`src/rtl/zxnet_pkg.sv`:
```
// Shared constants for the ZX network card interrupt path: FSM encoding and pulse timing defaults.
package zxnet_pkg;

  localparam logic [1:0] ST_IDLE   = 2'b00;
  localparam logic [1:0] ST_ASSERT = 2'b01;
  localparam logic [1:0] ST_HOLD   = 2'b10;

  localparam int unsigned INT_WIDTH_DEFAULT = 32;
  localparam int unsigned HOLDOFF_DEFAULT   = 16;

  typedef enum logic [1:0] {
    StIdle   = ST_IDLE,
    StAssert = ST_ASSERT,
    StHold   = ST_HOLD
  } zx_int_state_e;

  function automatic int unsigned max_u(input int unsigned a, input int unsigned b);
    return (a > b) ? a : b;
  endfunction

endpackage

```
`src/rtl/sync_bit.sv`:
```
// Multi-stage single-bit synchroniser with asynchronous active-low reset to a chosen level.
module sync_bit #(
  parameter int unsigned STAGES    = 2,
  parameter logic        RESET_VAL = 1'b0
) (
  input  logic clk_i,
  input  logic rst_ni,
  input  logic d_i,
  output logic q_o
);

  logic [STAGES-1:0] sync_q;

  always_ff @(posedge clk_i or negedge rst_ni) begin
    if (!rst_ni) begin
      sync_q <= {STAGES{RESET_VAL}};
    end else begin
      sync_q <= {sync_q[STAGES-2:0], d_i};
    end
  end

  assign q_o = sync_q[STAGES-1];

endmodule

```
`src/rtl/zx_int_ctrl.sv`:
```
// Interrupt controller: synchronises and masks card interrupt sources and sequences a
// fixed-width, re-armable /INT pulse onto the ZX bus with a hold-off gap between pulses.
module zx_int_ctrl
  import zxnet_pkg::*;
#(
  parameter int unsigned SYNC_STAGES = 2,
  parameter int unsigned INT_WIDTH   = INT_WIDTH_DEFAULT,
  parameter int unsigned HOLDOFF     = HOLDOFF_DEFAULT
) (
  input  logic       clk,
  input  logic       rst_n,
  input  logic       w5300_int_n,
  input  logic       sl811_intrq,
  input  logic       ena_w5300_int,
  input  logic       ena_sl811_int,
  input  logic       ena_zxbus_int,
  input  logic       int_ack,
  output logic       internal_int,
  output logic       src_w5300,
  output logic       src_sl811,
  output logic       zx_int_n,
  output logic [1:0] int_state
);

  localparam int unsigned CntW = $clog2(max_u(INT_WIDTH, HOLDOFF)) + 1;
  localparam logic [CntW-1:0] IntLoad  = CntW'(INT_WIDTH - 1);
  localparam logic [CntW-1:0] HoldLoad = CntW'(HOLDOFF - 1);

  zx_int_state_e   state_q, state_d;
  logic [CntW-1:0] cnt_q, cnt_d;
  logic            internal_int_q;
  logic            zx_int_n_q;
  logic            pending;

  sync_bit #(
    .STAGES    (SYNC_STAGES),
    .RESET_VAL (1'b0)
  ) u_sync_w5300 (
    .clk_i  (clk),
    .rst_ni (rst_n),
    .d_i    (~w5300_int_n),
    .q_o    (src_w5300)
  );

  sync_bit #(
    .STAGES    (SYNC_STAGES),
    .RESET_VAL (1'b0)
  ) u_sync_sl811 (
    .clk_i  (clk),
    .rst_ni (rst_n),
    .d_i    (sl811_intrq),
    .q_o    (src_sl811)
  );

  assign pending = (src_w5300 & ena_w5300_int) | (src_sl811 & ena_sl811_int);

  always_comb begin
    state_d = state_q;
    cnt_d   = cnt_q;
    unique case (state_q)
      StIdle: begin
        if (internal_int_q && ena_zxbus_int) begin
          state_d = StAssert;
          cnt_d   = IntLoad;
        end
      end
      StAssert: begin
        // Ack and disable share the normal expiry path so the hold-off gap always follows.
        if ((cnt_q == '0) || int_ack || !ena_zxbus_int) begin
          state_d = StHold;
          cnt_d   = HoldLoad;
        end else begin
          cnt_d = cnt_q - CntW'(1);
        end
      end
      StHold: begin
        if (cnt_q == '0) begin
          state_d = StIdle;
        end else begin
          cnt_d = cnt_q - CntW'(1);
        end
      end
      default: begin
        state_d = StIdle;
        cnt_d   = '0;
      end
    endcase
  end

  always_ff @(posedge clk or negedge rst_n) begin
    if (!rst_n) begin
      state_q        <= StIdle;
      cnt_q          <= '0;
      internal_int_q <= 1'b0;
      zx_int_n_q     <= 1'b1;
    end else begin
      state_q        <= state_d;
      cnt_q          <= cnt_d;
      internal_int_q <= pending;
      zx_int_n_q     <= (state_d != StAssert);
    end
  end

  assign internal_int = internal_int_q;
  assign zx_int_n     = zx_int_n_q;
  assign int_state    = state_q;

endmodule
```
`config.mk`:
```
export PLATFORM = asap7
export DESIGN_NAME = zx_int_ctrl
export DESIGN_NICKNAME = d
export VERILOG_FILES = /design/src/rtl/zxnet_pkg.sv /design/src/rtl/sync_bit.sv /design/src/rtl/zx_int_ctrl.sv
export SDC_FILE = /design/constraint.sdc
export NUM_CORES = 1
export LEC_CHECK = 0
export BUFFER_PORTS_ARGS = -buffer_cell BUFx2_ASAP7_75t_R
export CORE_AREA = 2 2 6.7 6.9
export CORNER = BC
export DETAILED_ROUTE_END_ITERATION = 10
export DIE_AREA = 0 0 8.7 8.9
export MAX_ROUTING_LAYER = M5
export PLACE_DENSITY = 0.76
export SYNTH_ARGS = -nofsm -noshare
export SYNTH_HDL_FRONTEND = slang
export SYNTH_HIERARCHICAL = 1
export SYNTH_MINIMUM_KEEP_SIZE = 0
export SYNTH_SLANG_ARGS = --single-unit
export TNS_END_PERCENT = 5
```
`constraint.sdc`:
```
# times in ps, capacitances in fF
create_clock -name clk -period 230 [get_ports clk]
set_input_delay 34.5 -clock clk [delete_from_list [all_inputs] [get_ports clk]]
set_output_delay 34.5 -clock clk [all_outputs]
set_load 0.5 [all_outputs]
```
Word-level counts from Yosys, hierarchy flattened
Cells that the tools add are included.
{"block": "totals", "regBits": 14, "out_inout_bits": 6, "elab_cells": 31}
{"block": "op_classes", "add_sub_neg": 1, "n_eq_ne": 5, "mux": 8, "n_bitwise": 4, "n_reduce_logical": 7}
{"op": "$mux W6", "count": 3}
{"op": "$pmux W6 S3", "count": 1}
{"op": "$logic_not A6 Y1", "count": 1}
{"op": "$mux W2", "count": 3}
{"op": "$pmux W2 S3", "count": 1}
{"op": "$sub A6 B1 Y6 const B", "count": 1}
{"op": "$ne A2 B2 Y1 const B", "count": 2}
{"op": "$and A1 B1 Y1", "count": 2}
{"op": "$eq A2 B1 Y1 const B", "count": 1}
{"op": "$eq A2 B2 Y1 const B", "count": 1}
{"op": "$logic_not A2 Y1", "count": 1}
{"op": "$logic_or A1 B1 Y1", "count": 2}
{"op": "$ne A2 B1 Y1 const B", "count": 1}
{"op": "$reduce_and A2 Y1", "count": 1}
{"op": "$logic_and A1 B1 Y1", "count": 1}
{"op": "$logic_not A1 Y1", "count": 1}
{"op": "$not A1 Y1", "count": 1}
{"op": "$or A1 B1 Y1", "count": 1}

Longest topological paths before layout
Gate-level depths: netlist of run 1.
{"block": "logic_depth", "depth_word": 6, "ltp_mapped": 6, "mapped_depth_nobuf": 5}

Cells and area by module
The synthesis of run 1 kept the hierarchy.
{"mod": "zx_int_ctrl", "instances": 1, "cells_per_inst": 69, "area_per_inst_um2": 9.346, "seq_area_each_um2": 3.791}
{"mod": "sync_bit", "instances": 2, "cells_per_inst": 5, "area_per_inst_um2": 0.948, "seq_area_each_um2": 0.758}

Least setup slack after synthesis of run 1
No wires, ideal clock.
{"block": "synth_timing", "path_type": "reg-to-reg", "startpoint": "register cnt_q[2]", "endpoint": "register zx_int_n_q, in the netlist zx_int_n", "t_arrival_ps": 158.5, "t_required_ps": 215.6, "setup_slack_ps": 57.1, "path_stages_with_launch": 7, "path_buffers": 1, "path_cell_list": "DFFASRHQNx1 -> AND5x2 -> AND2x2 -> NOR3x1 -> OA211x2 -> BUFx6f -> INVx2"}
{"block": "synth_between", "elab_chain_cells": 6, "word_cells_on_any_way": 7}
{"element": "from (decl)", "line": "zx_int_ctrl.sv:30", "source": "logic [CntW-1:0] cnt_q, cnt_d;"}
{"element": "from (signal assigned)", "line": "zx_int_ctrl.sv:98", "source": "cnt_q <= cnt_d;"}
{"element": "$logic_not A6 Y1 *", "line": "zx_int_ctrl.sv:69, zx_int_ctrl.sv:77"}
{"element": "$logic_or A1 B1 Y1 (2 in series)", "line": "zx_int_ctrl.sv:69", "source": "if ((cnt_q == '0) || int_ack || !ena_zxbus_int) begin"}
{"element": "$mux W2", "line": "zx_int_ctrl.sv:69"}
{"element": "$pmux W2 S3 *", "line": "zx_int_ctrl.sv:60", "source": "unique case (state_q)"}
{"element": "net state_d[0]", "line": "zx_int_ctrl.sv:29", "source": "zx_int_state_e state_q, state_d;"}
{"element": "$ne A2 B1 Y1 *", "line": "zx_int_ctrl.sv:100", "source": "zx_int_n_q <= (state_d != StAssert);"}
{"element": "to (signal assigned)", "line": "zx_int_ctrl.sv:100"}
{"element": "to (decl)", "line": "zx_int_ctrl.sv:32", "source": "logic zx_int_n_q;"}
The timed path passes the listed nets; every way through them passes the cells marked *.
A chain may end at the register's enable or synchronous reset.

Worst setup path in the final report of run 1
{"block": "layout_timing", "startpoint": "register state_q[1], in the netlist int_state[1]", "endpoint": "register cnt_q[1]"}
{"block": "layout_between", "elab_chain_cells": 3, "word_cells_on_any_way": 7}
{"element": "from (decl)", "line": "zx_int_ctrl.sv:29"}
{"element": "from (signal assigned)", "line": "zx_int_ctrl.sv:92", "source": "state_q <= StIdle;"}
{"element": "from (signal assigned)", "line": "zx_int_ctrl.sv:97", "source": "state_q <= state_d;"}
{"element": "$eq A2 B2 Y1 / $logic_not A2 Y1 (equally long branches)", "line": "zx_int_ctrl.sv:60"}
{"element": "$ne A2 B2 Y1 (no source line)"}
{"element": "$reduce_and A2 Y1 (no source line)"}
Parallel ways exist; a longest one is shown, timed or not.

==> flow_summary.json, run 1 <==
{
  "wl_um": 188,
  "dp_hpwl_um": 150,
  "cts-resized-gates": 0,
  "fmax_mhz": 5450,
  "core_region_area_um2": 21.3,
  "drcViolationCount": 0,
  "layout_min_cycle_time_ps": 184,
  "crit_required_ps": 249,
  "crit_end": "cnt_q[1]",
  "synth.distinct_cells": 24,
  "area_growth_syn_to_layout_pct": 23.1,
  "ys_ff_latch": 14,
  "rsz0062_at_grt": "no",
  "ant_nets": 0,
  "nets": 115,
  "cts_tree": "built",
  "firstDrtPassIters": 2,
  "netlist_area_um2": 11.2,
  "fin_util": 0.649,
  "worst_pin_slew_ps": 61.4,
  "combPwrFrac": 0.448,
  "clkPwrFrac": 0.172,
  "gr-usage-all-layers": 0.0413,
  "grtUsagem4": 0.0109,
  "die_h_um": 8.90,
  "yosysWarningCount": 34,
  "finalNonFillerCells": 140,
  "p_sw_frac": 0.361,
  "grt_pass1_vias": 750,
  "grt_pass1_wl_um": 323,
  "tns_ps": 0,
  "cts_root_buffer": "BUFx2",
  "seqPwrFrac": 0.380,
  "worstSetupPathType": "register to register",
  "avgRoutedWirePerCell_um": 1.34,
  "peakVddDrop_mv": 9.09,
  "setup_violations": 0,
  "min_path_type": "input port to register",
  "grt_max_degree": 15,
  "min_period_over_period": 0.798,
  "cts.sinks": 14,
  "die_w_um": 8.70,
  "grt_util_m2": 0.0712,
  "internal-power_mw": 0.249,
  "vias": 752,
  "drive_gt1_frac": 0.415,
  "r2r_setup_slack_ps": 46,
  "worstPathCellList": "OA211x2 -> AOI21x1 -> OA211x2 -> AO21x2",
  "m3_usage": 0.0556,
  "critical_path_peak_fanout": 10,
  "r2r-start": "int_state[1]",
  "leakage_nw": 5.89,
  "clkSlewWorstSetupHoldPaths_ps": 19,
  "status": "finished, final reports clean",
  "crit_top_cell": "OA211x2",
  "port_buffers": 13,
  "h-tree-depth": 1,
  "vias_per_cell": 5.37,
  "final.setup_skew_ps": 1.84,
  "critPathLaunch": "int_state[1]",
  "critPathMaxStageDelay_ps": 67,
  "slowest_stage": "DFFASRHQNx1",
  "synth-seq-area-share": 0.472,
  "clockBufferDepth": 2,
  "fillers": 120,
  "hold_viol": 0,
  "grt-ovfl-total": 0,
  "place_congestion": 0.510,
  "start_util": 0.527,
  "worstRegToRegCells": 4,
  "rows": 17,
  "maxCapViolCount": 0,
  "power_density_mw_per_mm2": 28200,
  "slew_violations": 0,
  "max_slew_margin": 0.808,
  "antenna_cells": 0,
  "drt-initial-drc-count": 84,
  "cp-start-kind": "register",
  "synth_cells": 79,
  "ioPinCount": 14,
  "dpl.cell_count": 135,
  "avgSynthCellArea_um2": 0.142,
  "r2r-end": "cnt_q[1]",
  "die_area_um2": 77.4,
  "cp.arrival_ps": 202,
  "clock_latency_ps": 31,
  "cts_buffers": 3,
  "crit_path_end_kind": "register",
  "top_usage_layer": "M2",
  "power.net_switching_mw": 0.141
}
-- cells in the final DEF, fill, tap and decap left out, drive strengths merged, types with 3 or more instances in the layout --
master / n
AND2: 4
AO21: 11
AOI21: 3
BUF: 19
DFFASRHQN: 14
INV: 18
OA21: 4
OA211: 4
TIEHI: 14
-- worst max-delay path: cells and delay by family, from the launching register on --
| family | cells | cell delay (ps) |
|---|---|---|
| AOI/OAI and AO/OA | 4 | 102 |
| DFF | 1 | 67 |
-- repair_timing --
item,4_1_cts,5_1_grt
endpoints found under the hold margin,1,0
setup buffers,0,0
hold buffers,1,0
-- metal layers --
layer | vias up | routed length (µm)
M1 | 297 | -
M2 | 406 | 76
M3 | 38 | 86
M4 | 11 | 13
M5 | 0 | 12
M6 | 0 | 0
M7 | - | 0
-- cell type report --
type,instances,area (µm²),share of cell area
clock buffer,4,0.394,0.0285
inverter,18,0.933,0.0674
timing repair buffer,15,1.11,0.0801
multi-input combinational,41,4.49,0.325
tie,14,0.612,0.0443
sequential,14,5.31,0.384
tap,34,0.991,0.0717
-- cell usage after synthesis --
| master | n | area, µm² |
|---|---|---|
| AND2x2 | 4 | 0.350 |
| AND3x1 | 2 | 0.175 |
| AND5x2 | 1 | 0.292 |
| AO211x2 | 1 | 0.233 |
| AO21x1 | 8 | 0.700 |
| AO21x2 | 3 | 0.306 |
| AO22x1 | 2 | 0.262 |
| AOI21x1 | 3 | 0.350 |
| BUFx3 | 1 | 0.0875 |
| BUFx6f | 2 | 0.292 |
| DFFASRHQNx1 | 14 | 5.31 |
| INVx1 | 12 | 0.525 |
| INVx2 | 2 | 0.117 |
| INVx3 | 4 | 0.292 |
| NAND2x1 | 1 | 0.0875 |
| NOR2x1 | 2 | 0.175 |
| NOR3x1 | 1 | 0.160 |
| OA211x2 | 4 | 0.467 |
| OA21x2 | 4 | 0.408 |
| OA22x2 | 1 | 0.146 |
| OR2x2 | 1 | 0.0875 |
| OR3x1 | 1 | 0.0875 |
| OR4x1 | 2 | 0.204 |
| TIEHIx1 | 3 | 0.131 |
-- how the worst min path moves through the flow --
stage                            from                endpoint  slack [ps]  cells past startpoint
2_1_floorplan                   rst_n                zx_int_n           9                      0
3_3_place_gp   u_sync_sl811/sync_q[0]  u_sync_sl811/sync_q[1]          34                      1
3_5_place_dp   u_sync_sl811/sync_q[0]  u_sync_sl811/sync_q[1]          35                      1
4_1_cts                   w5300_int_n  u_sync_w5300/sync_q[0]           4                      2
5_1_grt                   w5300_int_n  u_sync_w5300/sync_q[0]           2                      2
6_report                  w5300_int_n  u_sync_w5300/sync_q[0]           4                      2
-- registers in the layout (all words and copies together), names as in the netlist --
signal               count
u_sync_sl811/sync_q      2
cnt_q                    6
internal_int             1
u_sync_w5300/sync_q      2
int_state                2
zx_int_n                 1
-- power groups by stage --
stage	Clock, mW	Sequential [mW]	Combinational [mW]
6_report	0.0670	0.148	0.175
3_3_place_gp	0	0.151	0.173
3_5_place_dp	0	0.151	0.173
2_1_floorplan	0	0.139	0.169
5_1_grt	0.0720	0.151	0.181
4_1_cts	0.0680	0.148	0.174
-- through the flow --
| step | power, mW | instance area [µm²] | hold slack [ps] | setup WS, ps |
|---|---|---|---|---|
| floorplan | 0.308 | 11.7 | 8.71 | 57.1 |
| global placement | 0.324 | 13.4 | 34.5 | 50.3 |
| detailed placement | 0.324 | 13.4 | 35.0 | 50.9 |
| global route | 0.404 | 13.8 | 1.68 | 41.2 |
| CTS | 0.391 | 13.8 | 3.93 | 48.4 |
| finish | 0.390 | 13.8 | 3.98 | 46.4 |
-- cell families after synthesis --
family                 after synthesis  synth area share
buffers and inverters               21             0.117
AOI/OAI and AO/OA                   26             0.256
other                                3            0.0117
and+or+nand+nor                     15             0.144
DFF                                 14             0.472
Power figures use the tool's default switching activity.
==> run 2: changes to the inputs <==
==> constraint.sdc (replaced) <==
# times in ps, capacitances in fF
create_clock -name clk -period 180 [get_ports clk]
set_input_delay 27 -clock clk [delete_from_list [all_inputs] [get_ports clk]]
set_output_delay 27 -clock clk [all_outputs]
set_load 0.5 [all_outputs]
==> flow_summary.json, run 2 (synthesized netlist as in run 1, its figures left out) <==
{
  "grt_pass1_wl_um": 342,
  "start_util": 0.527,
  "worst_pin_slew_ps": 45.6,
  "area_growth_syn_to_layout_pct": 26.5,
  "drcViolationCount": 0,
  "core_region_area_um2": 21.3,
  "vias": 759,
  "critical_path_peak_fanout": 7,
  "place_congestion": 0.534,
  "dp_hpwl_um": 158,
  "ioPinCount": 14,
  "max_flop_register": "cnt_q",
  "clockBufferDepth": 2,
  "gr-usage-all-layers": 0.0444,
  "mostFrequentLayoutCell": "BUFx2",
  "port_buffers": 13,
  "clkSlewWorstSetupHoldPaths_ps": 19,
  "avgRoutedWirePerCell_um": 1.37,
  "die_h_um": 8.90,
  "nets": 119,
  "wl_m2_um": 65,
  "cp.arrival_ps": 206,
  "antenna_cells": 0,
  "min_path_type": "input port to register",
  "firstDrtPassIters": 2,
  "tns_ps": 0,
  "grt_util_m2": 0.0636,
  "final.setup_skew_ps": 2.07,
  "slowest_stage": "DFFASRHQNx1",
  "slew_violations": 0,
  "fin_util": 0.667,
  "cts_root_buffer": "BUFx2",
  "leakage_nw": 6.23,
  "hold_viol": 0,
  "cts_buffers": 3,
  "h-tree-depth": 1,
  "min_period_over_period": 0.981,
  "grt_pass1_vias": 776,
  "layout_min_cycle_time_ps": 176,
  "place_ws_ps": 2.88,
  "wl_um": 197,
  "max_slew_margin": 0.857,
  "maxCapViolCount": 0,
  "ant_nets": 0,
  "cts.sinks": 14,
  "critPathMaxStageDelay_ps": 55,
  "crit_path_end_kind": "register",
  "m3_length_um": 98,
  "m4WireLength_um": 20,
  "fin_ws_ps": 3.51,
  "vias_per_cell": 5.27,
  "rows": 17,
  "status": "finished, final reports clean",
  "drt-initial-drc-count": 15,
  "die_area_um2": 77.4,
  "final_cell_mix": "BUFx2, DFFASRHQNx1, TIEHIx1",
  "top_usage_layer": "M3",
  "worstSetupPathType": "register to register",
  "largest_register_ffs": 6,
  "m3_usage": 0.0672,
  "die_w_um": 8.70,
  "crit_buf_inv": 0,
  "fmax_mhz": 5670,
  "critPathTopFamily": "compound AO/OA/AOI/OAI gates",
  "crit_required_ps": 210,
  "rsz0062_at_grt": "yes",
  "drive_gt1_frac": 0.436,
  "grtUsagem4": 0.0156,
  "power_density_mw_per_mm2": 35800,
  "peakVddDrop_mv": 10.2,
  "clock_latency_ps": 31,
  "cp-start-kind": "register",
  "grt-ovfl-total": 0,
  "grt_max_degree": 15,
  "cts_tree": "built",
  "setup_violations": 0,
  "worstPathCellList": "AND5x2 -> AO21x1 -> AOI21x1 -> OA211x2 -> AO21x2"
}
run 2: final timing paths:
path	end	slack (ps)	start	depth (start not counted)
min in group asynchronous	u_sync_sl811/sync_q[0]	10	rst_n	2
worst min register to register	u_sync_w5300/sync_q[1]	33	u_sync_w5300/sync_q[0]	1
worst max-delay path	cnt_q[1]	4	cnt_q[2]	5
worst min-delay path	u_sync_sl811/sync_q[0]	5	sl811_intrq	2
worst max register to register	cnt_q[1]	4	cnt_q[2]	5
max in group asynchronous	zx_int_n	145	rst_n	2
run 2: timing repair:
item                                   CTS  global route
setup endpoints to repair                0             4
hold buffers                             3             0
endpoints found under the hold margin   15             0
gates resized for setup                  0             1
setup buffers                            0             0
run 2: metal layers:
layer / share of wire / vias to the layer above
M7: 0 / -
M6: 0 / 0
M5: 0.061 / 0
M4: 0.10 / 12
M3: 0.50 / 36
M2: 0.33 / 406
M1: - / 305
run 2: through the flow:
step	instances	total power, mW	hold slack [ps]	instance area [µm²]
3_5_place_dp	137	0.424	28.2	13.5
4_1_cts	144	0.509	4.05	14.2
2_1_floorplan	90	0.394	1.21	11.7
3_3_place_gp	137	0.421	28.1	13.5
5_1_grt	144	0.529	2.42	14.2
6_report	144	0.508	4.62	14.2
run 2: final cells by class:
type,instances,area (µm²)
repair buffers,19,1.43
well taps,34,0.991
inverters,18,0.933
clock buffers,4,0.394
tie cells,14,0.612
fillers,110,7.10
flip-flops and latches,14,5.31
multi-input cells,41,4.55
run 2: worst reg2reg max path, stage delays in order (launching register included):
cell and delay (ps):
DFFASRHQNx1 55, AND5x2 37, AO21x1 18, AOI21x1 15, OA211x2 32, AO21x2 18
run 2: power breakdown:
group          switching (mW)  total [mW]  internal [mW]
clock                  0.0380      0.0854         0.0473
sequential             0.0334       0.182          0.148
combinational           0.111       0.241          0.130
==> run 3: changes to the inputs <==
--- a/config.mk
+++ b/config.mk
@@ -5,7 +5,7 @@
 export SDC_FILE = /design/constraint.sdc
 export NUM_CORES = 1
 export LEC_CHECK = 0
-export BUFFER_PORTS_ARGS = -buffer_cell BUFx2_ASAP7_75t_R
+export BUFFER_PORTS_ARGS = -buffer_cell BUFx3_ASAP7_75t_R
 export CORE_AREA = 2 2 6.7 6.9
 export CORNER = BC
 export DETAILED_ROUTE_END_ITERATION = 10
==> constraint.sdc (replaced) <==
# times in ps, capacitances in fF
create_clock -name clk -period 190 [get_ports clk]
set_input_delay 28.5 -clock clk [delete_from_list [all_inputs] [get_ports clk]]
set_output_delay 28.5 -clock clk [all_outputs]
set_load 0.5 [all_outputs]
==> flow_summary.json, run 3 (synthesized netlist as in run 1, its figures left out) <==
{
  "final.setup_skew_ps": 1.90,
  "h-tree-depth": 1,
  "clkSlewWorstSetupHoldPaths_ps": 19,
  "multiInputGateArea_um2": 4.49,
  "drcViolationCount": 0,
  "wl_um": 197,
  "gr-usage-all-layers": 0.0429,
  "largest_register_ffs": 6,
  "regArea_um2": 5.31,
  "die_h_um": 8.90,
  "rsz0062_at_grt": "no",
  "antenna_cells": 0,
  "port_buffers": 13,
  "start_util": 0.527,
  "slowest_stage": "DFFASRHQNx1",
  "power_density_mw_per_mm2": 34100,
  "leakage_nw": 6.43,
  "cts_tree": "built",
  "place_ws_ps": 19.7,
  "grt_pass1_wl_um": 334,
  "ant_nets": 0,
  "place_congestion": 0.532,
  "peakVddDrop_mv": 13.6,
  "mostFrequentLayoutCell": "BUFx3",
  "max_slew_margin": 0.896,
  "rows": 17,
  "maxCapViolCount": 0,
  "dp_hpwl_um": 158,
  "avgRoutedWirePerCell_um": 1.37,
  "grt-ovfl-total": 0,
  "critical_path_peak_fanout": 6,
  "clockBufferDepth": 2,
  "status": "finished, final reports clean",
  "crit_required_ps": 210,
  "critPathMaxStageDelay_ps": 52,
  "die_w_um": 8.70,
  "worstPathCellList": "AND5x2 -> AND2x2 -> AO21x2 -> AO21x1 -> AO22x1",
  "cts.sinks": 14,
  "hold_viol": 0,
  "cp.arrival_ps": 193,
  "vias": 770,
  "worst_pin_slew_ps": 33.2,
  "fmax_mhz": 5800,
  "setup_violations": 0,
  "cp-start-kind": "register",
  "max_flop_register": "cnt_q",
  "postCtsSetupBuffers": 0,
  "ioPinCount": 14,
  "grt_pass1_vias": 750,
  "area_growth_syn_to_layout_pct": 27.6,
  "core_region_area_um2": 21.3,
  "min_period_over_period": 0.908,
  "fillers": 116,
  "worstRegToRegCells": 5,
  "drt-initial-drc-count": 16,
  "tns_ps": 0,
  "crit_path_end_kind": "register",
  "slew_violations": 0,
  "final_cell_mix": "BUFx3, DFFASRHQNx1, TIEHIx1",
  "vias_per_cell": 5.35,
  "drive_gt1_frac": 0.436,
  "worstSetupPathType": "register to register",
  "clock_latency_ps": 31,
  "cts_buffers": 3,
  "die_area_um2": 77.4,
  "cts_root_buffer": "BUFx2",
  "layout_min_cycle_time_ps": 173,
  "grt_max_degree": 15,
  "firstDrtPassIters": 2,
  "nets": 119,
  "min_path_type": "input port to asynchronous set/reset pin",
  "fin_ws_ps": 17.4
}
[run 3: where the power goes]
group | switching, mW | total [mW] | internal (mW) | leakage (nW)
Sequential | 0.0293 | 0.170 | 0.140 | 1.65
Clock | 0.0373 | 0.0821 | 0.0449 | 0.283
Combinational | 0.108 | 0.238 | 0.130 | 4.50
Total | 0.175 | 0.490 | 0.315 | 6.43
[run 3: metal layers]
layer	global-route usage	routed length (µm)
M2	0.0658	74
M3	0.0668	100
M4	0.0125	13
M5	0.0151	9
M6	-	0
M7	-	0
[run 3: repair_timing]
| action | 4_1_cts | 5_1_grt |
|---|---|---|
| hold buffers | 3 | 0 |
| endpoints found under the hold margin | 16 | 0 |
| resized for setup | 0 | 0 |
[run 3: cell type report]
cell class / instances / share of cell area
inverters: 18 / 0.0650
well taps: 34 / 0.0691
clock buffers: 4 / 0.0274
tie cells: 14 / 0.0427
repair buffers: 19 / 0.113
multi-input cells: 41 / 0.313
flip-flops and latches: 14 / 0.370
[run 3: final timing paths]
path / start / to / slack [ps]
max reg2reg: cnt_q[0] / cnt_q[2] / 17
max: cnt_q[0] / cnt_q[2] / 17
max in group asynchronous: rst_n / zx_int_n / 162
min reg2reg: u_sync_sl811/sync_q[0] / u_sync_sl811/sync_q[1] / 35
min: rst_n / u_sync_sl811/sync_q[0] / 4
min in group clk: sl811_intrq / u_sync_sl811/sync_q[0] / 5
[run 3: through the flow]
step	area (µm²)	hold slack, ps	util	power (mW)	instances
2_1_floorplan	11.7	2.71	-	0.373	90
3_3_place_gp	13.7	28.8	0.644	0.406	137
3_5_place_dp	13.7	28.8	0.644	0.409	137
4_1_cts	14.3	4.56	0.673	0.491	144
5_1_grt	14.3	3.77	0.673	0.506	144
6_report	14.3	4.15	0.673	0.490	144
[run 3: worst max-delay path: cells and delay by family, from the launching register on]
family	cells	cell delay, ps
compound gates	3	51
flops	1	52
simple gates	2	58
